`config.mk`:
```
export PLATFORM = asap7
export DESIGN_NAME = fetch_pc_ctrl
export DESIGN_NICKNAME = d
export VERILOG_FILES = /design/src/rtl/fetch_pc_ctrl_pkg.sv /design/src/rtl/fetch_addr_check.sv /design/src/rtl/fetch_sat_counter.sv /design/src/rtl/fetch_pc_ctrl.sv
export SDC_FILE = /design/constraint.sdc
export NUM_CORES = 1
export LEC_CHECK = 0
export BUFFER_PORTS_ARGS = -buffer_cell BUFx2_ASAP7_75t_R
export CORE_ASPECT_RATIO = 1.1
export CORE_MARGIN = 0.75
export CORE_UTILIZATION = 53
export CORNER = BC
export DETAILED_ROUTE_END_ITERATION = 10
export PLACE_DENSITY_LB_ADDON = 0.08
export SYNTH_ARGS = -nofsm -noshare
export SYNTH_HDL_FRONTEND = slang
export SYNTH_HIERARCHICAL = 1
export SYNTH_MINIMUM_KEEP_SIZE = 0
export SYNTH_SLANG_ARGS = --single-unit
```
`constraint.sdc`:
```
# times in ps, capacitances in fF
create_clock -name clk -period 240 [get_ports clk]
set_input_delay 48 -clock clk [delete_from_list [all_inputs] [get_ports clk]]
set_output_delay 48 -clock clk [all_outputs]
set_load 2 [all_outputs]
```
`src/rtl/fetch_pc_ctrl_pkg.sv`:
```
// Shared fetch-stage definitions: FSM encodings, exception codes and the
// address-map defaults used by fetch, CP0 and the instruction memory.
package fetch_pc_ctrl_pkg;

  typedef enum logic [1:0] {
    ST_RUN  = 2'd0,
    ST_HOLD = 2'd1,
    ST_VEC  = 2'd2
  } fetch_state_e;

  localparam logic [4:0]  EXC_ADEL       = 5'd4;
  localparam logic [4:0]  EXC_NONE       = 5'd0;

  localparam logic [31:0] DEF_RESET_PC   = 32'h0000_3000;
  localparam logic [31:0] DEF_HANDLER_PC = 32'h0000_4180;
  localparam logic [31:0] DEF_IM_LAST    = 32'h0000_6FFC;

endpackage

```
`src/rtl/fetch_addr_check.sv`:
```
// Combinational word-address legality check against an inclusive window.
// Shared by the F-stage fetch path and the M-stage data address check.
module fetch_addr_check
  import fetch_pc_ctrl_pkg::*;
#(
  parameter logic [31:0] ADDR_LO = DEF_RESET_PC,
  parameter logic [31:0] ADDR_HI = DEF_IM_LAST
) (
  input  logic [31:0] i_addr,
  output logic        o_exc_valid,
  output logic [4:0]  o_exc_code
);

  logic w_misaligned;
  logic w_out_of_range;

  assign w_misaligned   = (i_addr[1:0] != 2'b00);
  assign w_out_of_range = (i_addr < ADDR_LO) || (i_addr > ADDR_HI);
  assign o_exc_valid    = w_misaligned || w_out_of_range;
  assign o_exc_code     = o_exc_valid ? EXC_ADEL : EXC_NONE;

endmodule

```
`src/rtl/fetch_sat_counter.sv`:
```
// Unsigned event counter with synchronous clear; sticks at all-ones.
module fetch_sat_counter #(
  parameter int unsigned W = 16
) (
  input  logic         clk,
  input  logic         i_clr,
  input  logic         i_inc,
  output logic [W-1:0] o_count
);

  logic [W-1:0] r_count;

  always_ff @(posedge clk) begin
    if (i_clr) begin
      r_count <= '0;
    end else if (i_inc && (r_count != '1)) begin
      r_count <= r_count + 1'b1;
    end
  end

  assign o_count = r_count;

endmodule

```
`src/rtl/fetch_pc_ctrl.sv`:
```
// F-stage PC sequencer: reset > CP0 request > hazard stall > NPC advance,
// with delay-slot tracking, fetch AdEL detection and perf counters.
module fetch_pc_ctrl
  import fetch_pc_ctrl_pkg::*;
#(
  parameter logic [31:0] RESET_PC   = DEF_RESET_PC,
  parameter logic [31:0] HANDLER_PC = DEF_HANDLER_PC,
  parameter logic [31:0] IM_LAST    = DEF_IM_LAST,
  parameter int unsigned CNT_W      = 16
) (
  input  logic             clk,
  input  logic             reset,
  input  logic             stall,
  input  logic             req,
  input  logic [31:0]      F_nextPC,
  input  logic             D_isJump,
  output logic [31:0]      F_PC,
  output logic             F_BD,
  output logic             F_ExcValid,
  output logic [4:0]       F_ExcCode,
  output logic             F_forceNop,
  output logic [1:0]       state,
  output logic [CNT_W-1:0] fetch_cnt,
  output logic [CNT_W-1:0] stall_cnt
);

  fetch_state_e r_state, w_state_nxt;
  logic [31:0]  r_pc, w_pc_nxt;
  logic         r_bd, w_bd_nxt;
  logic         w_fetch_inc;
  logic         w_stall_inc;

  always_ff @(posedge clk) begin
    if (reset) begin
      r_state <= ST_RUN;
      r_pc    <= RESET_PC;
      r_bd    <= 1'b0;
    end else begin
      r_state <= w_state_nxt;
      r_pc    <= w_pc_nxt;
      r_bd    <= w_bd_nxt;
    end
  end

  // The current state never gates the transition: VEC is left (or re-entered)
  // by the same req/stall priority as any other state.
  always_comb begin
    w_state_nxt = ST_RUN;
    w_pc_nxt    = F_nextPC;
    w_bd_nxt    = D_isJump;
    w_fetch_inc = 1'b0;
    w_stall_inc = 1'b0;
    if (req) begin
      w_state_nxt = ST_VEC;
      w_pc_nxt    = HANDLER_PC;
      w_bd_nxt    = 1'b0;
    end else if (stall) begin
      w_state_nxt = ST_HOLD;
      w_pc_nxt    = r_pc;
      w_bd_nxt    = r_bd;
      w_stall_inc = 1'b1;
    end else begin
      w_fetch_inc = 1'b1;
    end
  end

  fetch_addr_check #(
    .ADDR_LO (RESET_PC),
    .ADDR_HI (IM_LAST)
  ) u_addr_check (
    .i_addr      (r_pc),
    .o_exc_valid (F_ExcValid),
    .o_exc_code  (F_ExcCode)
  );

  fetch_sat_counter #(.W(CNT_W)) u_fetch_cnt (
    .clk     (clk),
    .i_clr   (reset),
    .i_inc   (w_fetch_inc),
    .o_count (fetch_cnt)
  );

  fetch_sat_counter #(.W(CNT_W)) u_stall_cnt (
    .clk     (clk),
    .i_clr   (reset),
    .i_inc   (w_stall_inc),
    .o_count (stall_cnt)
  );

  assign F_PC       = r_pc;
  assign F_BD       = r_bd;
  assign F_forceNop = F_ExcValid;
  assign state      = r_state;

endmodule

```
==> results of run 1 <==
-- cells by family after synthesis --
family                 synth area share
other                         0.0009105
flip-flops                       0.4067
XOR/XNOR                        0.09560
AND/OR/NAND/NOR                  0.2722
buffers and inverters            0.1229
AO/OA/AOI/OAI                    0.1017
-- worst max-delay path: stages (launching register included) --
cell and delay [ps]:
DFFHQNx1 39, INVx1 10, OR4x1 27, OR5x1 33, OR4x1 30, BUFx3 18
-- cell usage after synthesis --
master / count / area, sq um
AND2x2: 8 / 0.6998
AND3x1: 9 / 0.7873
AND3x2: 4 / 0.4082
AND4x1: 4 / 0.4082
AND4x2: 10 / 1.166
AND5x1: 4 / 0.4666
AO21x1: 7 / 0.6124
AOI21x1: 6 / 0.6998
BUFx12f: 4 / 1.050
BUFx2: 14 / 1.021
BUFx3: 2 / 0.1750
BUFx4f: 1 / 0.1166
BUFx6f: 3 / 0.4374
DFFHQNx1: 67 / 19.54
INVx1: 69 / 3.018
INVx4: 1 / 0.08748
NOR2x1: 37 / 3.237
NOR2x2: 5 / 0.7290
NOR3x1: 4 / 0.6415
OA211x2: 28 / 3.266
OA21x2: 3 / 0.3062
OR2x2: 28 / 2.449
OR3x4: 4 / 0.5249
OR4x1: 5 / 0.5103
OR4x2: 6 / 0.6998
OR5x1: 3 / 0.3499
TIELOx1: 1 / 0.04374
XNOR2x1: 18 / 3.149
XNOR2x2: 9 / 1.443
-- final timing paths --
check | depth (start not counted) | startpoint | slack [ps] | to
min reg2reg | 3 | u_stall_cnt/o_count[15] | 47 | u_stall_cnt/o_count[15]
max | 5 | F_PC[20] | -10 | F_ExcCode[2]
max reg2reg | 5 | u_fetch_cnt/o_count[5] | 50 | u_fetch_cnt/o_count[3]
min | 2 | reset | 19 | u_stall_cnt/o_count[5]
-- cell type report --
cell class | count | area, sq um
multi-input cells | 202 | 22.56
repair buffers | 115 | 8.558
flip-flops and latches | 67 | 19.54
fillers | 516 | 29.70
inverters | 70 | 3.106
tie cells | 4 | 0.1750
clock buffers | 15 | 1.823
clock inverters | 1 | 0.1021
well taps | 72 | 2.100
-- where the power goes --
part	internal (mW)	switching (mW)	leakage [nW]
combinational	0.0563	0.0525	26.2
clock	0.185	0.154	1.56
sequential	0.430	0.00429	10.9
total	0.671	0.211	38.7
-- registers in the layout, indices dropped and copies added, names as in the netlist --
| name | flops |
|---|---|
| F_PC | 32 |
| u_stall_cnt/o_count | 16 |
| F_BD | 1 |
| u_fetch_cnt/o_count | 16 |
| state | 2 |
-- stage by stage --
step / setup slack, ps / setup TNS, ps
after CTS: -14.48 / -43.31
after floorplan: 16.59 / 0
final: -9.630 / -28.80
after global placement: 23.22 / 0
after global routing: -19.71 / -58.93
after detailed placement: 22.24 / 0
-- layer usage --
layer,vias up,wire length (microns),GRT usage
M1,1338,-,-
M2,1669,322,0.1920
M3,186,373,0.1659
M4,59,87,0.04749
M5,0,37,0.03469
M6,0,0,0
M7,-,0,0
-- repair_timing --
item | in CTS | in global routing
setup buffers | 4 | 0
pin swaps | 3 | 1
cloned | 0 | 0
setup endpoints to repair | 3 | 3
gates resized for setup | 3 | 0
==> results.md, run 1 <==
Run status:
- The run finished, with violations left.
- The final reports fail on negative setup slack.

Clock tree:
- After clock tree synthesis, the clock-pin slew on the worst setup and hold paths is 26 ps.
- For this design, the sink count on the clock tree is 67.
- The clock root buffer is BUFx2.
- CTS built an H-tree with a depth of 3.
- TritonCTS created 9 clock buffers.
- The number of buffers between clock root and the deepest sink is 2.
- TritonCTS built the clock tree.
- The clock reaches the later pin of the worst-skew pair after 46 ps.
- The cts-stage hold buffer count is 0.

Hold path:
- The path class of the tightest hold or removal check is in -> reg.

Timing:
- In this run the tightest slew margin relative to its limit is 0.7948.
- For the pin with the worst max-slew slack, the measured transition is 65.66 ps.
- The post-route worst hold slack is 19.44 ps.
- In the post-route analysis, the smallest setup slack over all paths is -9.630 ps.
- The number of endpoints with negative hold slack in the final report is 0.
- The final count of pins violating max slew came to 0.
- The final clock skew is 3.630 ps.
- Setup violations remaining at the end of the flow were counted as 3.
- Setup repair after global routing could not meet its margin everywhere.
- The smallest clock period supported by the final layout is computed as 249.6 ps.
- Derived from the worst setup path, the maximum achievable clock frequency is 4006 MHz.
- Of the available clock period, the critical path in the final layout requires 1.040.

Layout:
- The number of nets at the end of the flow is 506.
- 0 antenna diodes ended up in the layout.
- In the final layout, the share of cells above drive strength 1 is 0.5000.
- Leaving out fill and tap cells, the most frequent cells in the layout are BUFx2, INVx1, DFFHQNx1.
- The final instance count without filler cells is 546.
- The finished cells cover 57.96 sq um.
- The area added between synthesis and finish is 20.64%.
- The final design utilization is 0.6612.
- Leaving out fill and tap cells, the most frequent cell in the layout is BUFx2.

Power and ir drop:
- Across the VDD grid, the largest voltage drop is 3.711 mV.
- The ratio of total power to cell area is 15230 nW/um^2.
- The total power draw is 0.8825 mW.
- The total leakage power is 38.67 nW.

Synth:
- After synthesis the netlist holds a flip-flop and latch count of 67.
- The instance count of the mapped netlist is 364.
- The synthesized netlist contains 29 unique library cells.
- A synthesized cell averages 0.1320 sq um.
- After synthesis the cells add up to 48.04 sq um.
- Of the synthesized area, sequential elements account for 0.4067.
- The count of synthesis-stage warnings from yosys is 35.

Routing:
- The routed layout has 3252 vias.
- Dividing the detail-routed via count by the number of cells gives 5.956.
- The number of nets still failing antenna checks after routing is 0.
- For this run, design rule violations remaining after detail routing come to 0.
- The routed length per placed instance is 1.504 microns.
- The number of iterations in the first detailed-routing pass is 2.
- For this block, the initial DRC count from the detailed router was 97.
- Summed over all layers, the routed wires come to 821 microns.

Placed design:
- Once detailed placement completed, the half-perimeter wirelength came to 629.4 microns.
- The quantity of I/O buffers inserted on ports is 106.
- The post-placement cell count is 526.
- The final estimated routing congestion in global placement is 0.5488.
- The cell area reported after detailed placement is 55.64 sq um.

Floorplanning:
- In this run the core area contains 36 standard-cell rows.
- The die is 11.49 microns tall.
- The die outline area is 121.5 sq um.
- The x dimension of the die is 10.58 microns.
- The number of primary I/O pins is 111.
- The core region area is 87.66 sq um.
- The effective utilization at floorplan is 0.5481.

Global routing:
- The first global-routing pass estimated 1414 microns of wire.
- Entering global routing, the biggest net connects 34 pins.
- The total global-route track usage is 0.08916.
- The number of global-route vias before repair is 3335.
- The remaining global-route overflow is 0.

Worst setup path:
- The worst setup path is launched from a flip-flop.
- The highest net fanout along the worst path is 3.
- The nature of the critical path endpoint is an output port.
- The worst endpoint required time is 192 ps.
- The data arrival at the endpoint of the critical path is 202 ps.
- By startpoint and endpoint, the worst setup path is classified as reg -> out.

Job:
- Across the run, the number of max-cap violations was 0.
(Power assumes the default switching activity.)
==> inputs of run 2 (changes only) <==
--- a/config.mk
+++ b/config.mk
@@ -11,7 +11,7 @@
 export CORE_UTILIZATION = 53
 export CORNER = BC
 export DETAILED_ROUTE_END_ITERATION = 10
-export PLACE_DENSITY_LB_ADDON = 0.08
+export PLACE_DENSITY = 0.83
 export SYNTH_ARGS = -nofsm -noshare
 export SYNTH_HDL_FRONTEND = slang
 export SYNTH_HIERARCHICAL = 1
==> run 2 against run 1 <==
  * The flow still finishes with violations (negative setup slack)
  * Critical path depth unchanged
  * Register-to-register slack about the same
  * First-iteration DRC count decreased by 40%
  * Core utilization decreased by 0.30 points
  * Global-route usage increased by 0.18 points
  * Via count increased by 2.2%
  * Sequential cell count unchanged
  * Critical path type unchanged
==> results.md, run 2 (same netlist as run 1, synthesis figures left out) <==
Run status:
- The run finished, with violations left.
- The checks that failed: negative setup slack.

Layout:
- The post-route standard cell area excluding fillers is 57.69 sq um.
- The library cell used most frequently in the layout, excluding fill and tap cells, is BUFx2.
- The number of antenna diodes in the final layout is 0.
- For this run, the post-layout net count is 506.
- The fraction of final layout cells sized beyond drive strength 1 is 0.5000.
- The number of flip-flops in the largest register is 32.
- The area added between synthesis and finish is 20.09%.
- In the layout the commonest cells are BUFx2, INVx1, DFFHQNx1.
- The final design utilization is 0.6582.

Routing:
- The number of nets still failing antenna checks after routing is 0.
- The number of design-rule violations left by the first detailed-router iteration is 58.
- In the routed design, unresolved DRC markers number 0.
- The routed length per placed instance is 1.581 microns.
- The final layout contains routed wiring with a total length of 863 microns.
- For this run, the detailed router's first-pass iteration total came to 4.
- Using the TritonRoute via totals, the vias-per-cell ratio works out to 6.086.
- The routed layout has 3323 vias.

Floorplanning:
- The number of primary I/O pins is 111.
- The effective utilization at floorplan is 0.5481.
- The core region area is 87.66 sq um.
- The die outline area is 121.5 sq um.
- The floorplan row count is 36.
- The floorplan step set the die width to 10.58 microns.
- The vertical die dimension is 11.49 microns.

Worst setup path:
- STA puts the critical path data arrival time at 203 ps.
- The critical path goes through INVx1 -> OR4x1 -> OR5x1 -> OR4x1 -> BUFx3.
- The most numerous cell on the critical path is OR4x1.
- The cell with the largest stage delay on the worst path is DFFHQNx1.
- At the worst endpoint, the required time is 192 ps.
- For this run, the slowest stage of the critical path takes 40 ps.
- The type of origin of the critical path is a flip-flop.
- Along the worst path, the maximum fanout reaches 3.
- The critical path start-end classification is reg -> out.
- The nature of the critical path endpoint is an output port.
- The length in cells of the worst reg-to-reg path is 5.

Power and ir drop:
- The ratio of total power to cell area is 14510 nW/um^2.
- IR analysis of the VDD net gives a maximum drop of 4.010 mV.
- The total leakage power is 38.38 nW.
- The total power draw is 0.8374 mW.

Timing:
- The setup slack after layout is -11.18 ps.
- Setup repair after global routing could not meet its margin everywhere.
- The transition time at the pin with the least slew margin is 68.05 ps.
- The worst-case headroom to the max-slew limit is 0.7873.
- The final count of pins violating max slew is 0.
- The maximum operating frequency is 3981 MHz.
- The smallest clock period supported by the final layout is computed as 251.2 ps.
- The ratio of final minimum period to clock period is 1.047.
- The tightest hold path in the finished design has a slack of 17.19 ps.
- Clock skew on the completed layout was measured at 3.585 ps.
- Setup violations remaining at the end of the flow were counted as 3.
- The number of endpoints with negative hold slack in the final report is 0.

Global routing:
- In the global route stage, overall resource usage came out at 0.09097.
- Entering global routing, the biggest net connects 34 pins.
- The first global-routing pass estimated 1437 microns of wire.
- The number of global-route vias before repair is 3290.
- The remaining global-route overflow is 0.

Clock tree:
- Counting every sink on the clock net gives 67.
- The number of buffers between clock root and the deepest sink is 2.
- The CTS tree is built.
- The clock-pin slew on the worst setup and hold paths is 27 ps.
- The tree is rooted in a BUFx2.
- At the later pin of the worst-skew pair, clock insertion delay measures 46 ps.
- The number of buffers inserted during clock tree synthesis is 9.
- After clock tree synthesis, the flow added hold-fix buffers numbering 0.
- The number of levels the H-tree was split into is 3.

Placed design:
- The quantity of I/O buffers inserted on ports is 106.
- The cell area reported after detailed placement is 55.70 sq um.
- At the end of routability-driven placement, the weighted congestion stood at 0.5401.
- The placed wire-length estimate after detailed placement is 669.8 microns.

Job:
- The number of maximum-capacitance constraint violations is 0.

Hold path:
- The worst hold-check path type is in -> reg.
- Along the worst hold path, the cell count comes to 2.
[run 2: changes by cell type in the layout (fill, tap and decap cells not counted), sizes merged]
cell / delta
INV: +4
BUF: -4
[run 2: worst max-delay path: cells and delay by family (launching register included)]
kind	cells	cell delay, ps
flip-flops	1	40
AND/OR/NAND/NOR	3	88
buffers and inverters	2	28
[run 2: metrics by stage]
stage                     setup TNS [ps]  worst slack, ps  cells
after CTS                         -35.85           -12.14    546
after global routing              -59.59           -19.91    546
final                             -33.03           -11.18    546
after floorplan                        0            16.59    367
after detailed placement               0            21.77    526
after global placement                 0            22.84    526
[run 2: worst paths after layout]
kind | from | end | slack, ps
setup / recovery | F_PC[15] | F_ExcCode[2] | -11
hold / removal | stall | state[0] | 17
setup reg to reg | u_fetch_cnt/o_count[11] | u_fetch_cnt/o_count[3] | 49
hold reg to reg | u_fetch_cnt/o_count[15] | u_fetch_cnt/o_count[15] | 48
[run 2: power breakdown]
group          internal (mW)  switching [mW]
Clock                  0.128           0.165
Combinational         0.0566          0.0532
Sequential             0.430         0.00433
[run 2: final cells by class]
class | instances | area [sq um]
flip-flops and latches | 67 | 19.54
clock inverters | 5 | 0.3937
tie cells | 4 | 0.1750
multi-input cells | 202 | 22.56
fillers | 450 | 29.96
inverters | 70 | 3.106
repair buffers | 115 | 8.617
well taps | 72 | 2.100
clock buffers | 11 | 1.210
[run 2: repair_timing]
item	in CTS	in global routing
pin swaps	3	0
setup buffers	4	0
endpoints found under the hold margin	0	0
setup endpoints to repair	3	3
gates resized for setup	3	0
[run 2: per-layer routing]
metal | up-vias | GRT usage | wire length, microns
M3 | 216 | 0.1726 | 407
M7 | - | 0 | 0
M1 | 1342 | - | -
M5 | 0 | 0.03844 | 39
M2 | 1702 | 0.1916 | 319
M4 | 63 | 0.04513 | 96
M6 | 0 | 0 | 0
==> inputs of run 3 (changes only) <==
--- a/config.mk
+++ b/config.mk
@@ -8,12 +8,10 @@
 export BUFFER_PORTS_ARGS = -buffer_cell BUFx2_ASAP7_75t_R
 export CORE_ASPECT_RATIO = 1.1
 export CORE_MARGIN = 0.75
-export CORE_UTILIZATION = 53
+export CORE_UTILIZATION = 52
 export CORNER = BC
 export DETAILED_ROUTE_END_ITERATION = 10
-export PLACE_DENSITY = 0.83
+export PLACE_DENSITY = 0.82
 export SYNTH_ARGS = -nofsm -noshare
 export SYNTH_HDL_FRONTEND = slang
-export SYNTH_HIERARCHICAL = 1
-export SYNTH_MINIMUM_KEEP_SIZE = 0
 export SYNTH_SLANG_ARGS = --single-unit
==> run 3 against run 2 <==
  * The flow now finishes without violations
  * Largest power group unchanged
  * Clock skew up 0.12 ps
  * Core utilization rose by 0.23 points
  * Wire length shrank 1.6%
  * Die area fell by 4.5%
  * Critical path type unchanged
  * Register-to-register slack lost 28 ps
  * Worst hold slack improved by 3.9 ps
  * Sequential power is essentially flat
  * First-iteration DRC count unchanged
  * Largest cell class unchanged
  * Final area is 4.8% lower
  * Critical path depth unchanged
  * Cell count is 1.8% lower
==> results.md, run 3 <==
Run status:
- The flow ran to the end, and the final reports show no timing, DRC or antenna violations.

Clock tree:
- Clock tree synthesis inserted a total of 9 buffers.
- The number of buffers between clock root and the deepest sink is 2.
- The H-tree was split into 3 levels.
- The clock-pin slew on the worst setup and hold paths is 25 ps.
- The clock root buffer is BUFx2.
- The CTS tree is built.
- The clock drives 67 sinks.
- The insertion delay of the later-clocked pin in the worst-skew pair is 45 ps.

Synth:
- The share of synthesized area in the top cell type comes to 0.4371.
- Counting flops and latches in the post-synthesis netlist gives 67.
- After synthesis, the share of flip-flops with an asynchronous set or reset is 0.
- The post-synthesis instance area is 44.70 sq um.
- After synthesis, the most frequently instantiated cells are INVx1, DFFHQNx1, OA211x2.
- The count of synthesis-stage warnings from yosys is 1.
- The sequential area share after synthesis is 0.4371.
- The basic-gate share of the synthesized area counting and, or, nand and nor cells is 0.2485.
- Of the total synthesized cell area, the portion taken by XOR and XNOR cells is 0.02185.
- The cell type with the highest aggregate area in the netlist is DFFHQNx1.
- The flip-flop cell with the highest count after synthesis is DFFHQNx1.
- The instance count of the mapped netlist is 359.
- The count of unique library cells instantiated by Yosys is 28.
- The most numerous cell in the Yosys netlist is INVx1.
- The arithmetic-cell share of the synthesized area counting full adders, half adders and majority gates is 0.
- By area the synthesized netlist is led by DFFHQNx1, OA211x2, INVx1, OR2x2, BUFx2.
- By area, the combinational part of the netlist is dominated by simple AND/OR/NAND/NOR gates.
- The fraction of the mapped netlist area in compound gates is 0.1800.
- Averaged over all synthesized cells, the footprint is 0.1245 sq um.

Layout:
- From synthesis to final layout, the design area changed by 22.90%.
- The number of antenna diodes in the final layout is 0.
- In the final design database the tool counted 498 nets.
- The fraction of final layout cells sized beyond drive strength 1 is 0.4828.
- The library cells used most frequently in the layout, excluding fill and tap cells, are BUFx2, INVx1, DFFHQNx1.
- The most frequent standard cell in the layout excluding fill and tap cells is BUFx2.
- The number of flip-flops in the largest register is 32.

Worst setup path:
- Along the worst path, the maximum fanout reaches 3.
- The type of origin of the critical path is a flip-flop.
- The worst endpoint required time is 192 ps.
- The worst setup path is captured at an output port.
- Across all register-to-register paths, the minimum setup slack is 21 ps.
- STA puts the critical path data arrival time at 187 ps.
- The critical path start-end classification is reg -> out.

Timing:
- The number of endpoints with negative hold slack in the final report came to 0.
- The shortest period the worst path allows is 234.6 ps.
- The final clock skew is 3.704 ps.
- The worst-case headroom to the max-slew limit is 0.6703.
- The setup TNS is 0 ps.
- In the finished design, the share of the clock period the worst path needs comes to 0.9774.
- The final count of pins violating max slew is 0.
- The transition time at the pin with the least slew margin is 105.5 ps.
- Setup repair after global routing could not meet its margin everywhere.
- The final count of negative-setup-slack endpoints is 0.
- The maximum operating frequency is 4263 MHz.

Routing:
- Detailed routing inserted a total of 3384 vias.
- The routed wire length on M3 is 380 microns.
- After detailed routing, the M4 layer carries 77 microns of wire.
- Dividing the detail-routed wire length by the instance count gives 1.584 microns.
- The number of iterations in the first detailed-routing pass is 5.
- In the routed design, unresolved DRC markers number 0.
- For this block, the initial DRC count from the detailed router was 58.
- The vias per cell is 6.313.
- For this block, the routed nets add up to 849 microns of wire.
- Once detail routing completed, the nets flagged for antenna violations numbered 0.
- The detailed router put a total of 352 microns of wire on M2.

Floorplanning:
- The effective utilization at floorplan is 0.5374.
- The die outline area is 116.1 sq um.
- Pin placement for this block handled 111 I/O pins.
- The die is 11.22 microns tall.
- The core region area is 83.18 sq um.
- The floorplan row count is 35.
- The x dimension of the die is 10.34 microns.

Placed design:
- During placement, the flow inserted port buffers numbering 106.
- After legalization and detailed placement, the total HPWL measured 626.7 microns.
- The final estimated routing congestion in global placement is 0.5400.

Global routing:
- The number of global-route vias before repair is 3316.
- The first global-routing pass estimated 1382 microns of wire.
- The remaining global-route overflow is 0.
- Entering global routing, the biggest net connects 37 pins.
- The total global-route track usage is 0.09041.

Power and ir drop:
- The total leakage power is 35.32 nW.
- Total power for the finished layout comes to 0.8209 mW.
- The largest vdd supply drop is 5.777 mV.
- For this design the ratio of total power to cell area is 14940 nW/um^2.

Hold path:
- In this run the worst hold path is classified as in -> reg.

Job:
- Across the run, the number of max-cap violations was 0.
## run 3: critical path, cell delays in order, from the launching register on
cell	delay, ps
DFFHQNx1	42
AND4x1	23
AND5x1	30
AND4x1	24
INVx2	8
BUFx3	14
## run 3: logic make-up (layout without fill, tap and decap cells)
logic type / count (synthesis) / in the layout
compound gates: 72 / 72
xor+xnor: 6 / 6
buf+inv: 97 / 201
flops: 67 / 67
other cells: 1 / 4
simple gates: 116 / 116
## run 3: power by group
part           internal, mW  switching [mW]
clock                 0.128           0.151
combinational        0.0557          0.0498
sequential            0.430         0.00637
## run 3: path summary, 6_finish.rpt
| check | start | to | cells past startpoint |
|---|---|---|---|
| worst min-delay path | reset | u_stall_cnt.o_count[15] | 2 |
| worst min register to register | u_stall_cnt.o_count[5] | u_stall_cnt.o_count[5] | 1 |
| worst max-delay path | F_PC[15] | F_ExcValid | 5 |
| worst max register to register | u_fetch_cnt.o_count[4] | u_fetch_cnt.o_count[0] | 5 |
## run 3: final cells by class
| cell class | instances | area, sq um |
|---|---|---|
| multi-input cells | 194 | 20.14 |
| clock inverters | 3 | 0.2187 |
| fillers | 472 | 28.24 |
| inverters | 73 | 3.222 |
| tie cells | 4 | 0.1750 |
| well taps | 70 | 2.041 |
| repair buffers | 112 | 8.296 |
| flip-flops and latches | 67 | 19.54 |
| clock buffers | 13 | 1.312 |
## run 3: per-stage QoR
step / hold slack [ps] / std cells / setup slack [ps] / cell area [sq um] / utilization
after detailed placement: 39.90 / 520 / 21.58 / 53.35 / 0.6414
after global routing: 18.48 / 536 / -1.069 / 54.94 / 0.6605
after floorplan: 37.56 / 362 / 31.70 / 44.83 / -
after global placement: 39.12 / 520 / 22.81 / 53.35 / 0.6414
after CTS: 19.98 / 536 / 0.2005 / 54.88 / 0.6598
final: 21.13 / 536 / 5.420 / 54.94 / 0.6605
## run 3: routing by layer
layer  vias to the layer above  global-route usage  share of wire
M7                           -                   0              0
M6                           0                   0              0
M5                           0             0.03690          0.046
M4                          56             0.02980          0.091
M3                         206              0.1746           0.45
M2                        1751              0.2016           0.41
M1                        1371                   -              -
## run 3: timing repair
| item | 4_1_cts | 5_1_grt |
|---|---|---|
| hold buffers | 0 | 0 |
| gates resized for setup | 0 | 4 |
| endpoints found under the setup margin | 0 | 3 |
| setup buffers | 0 | 0 |
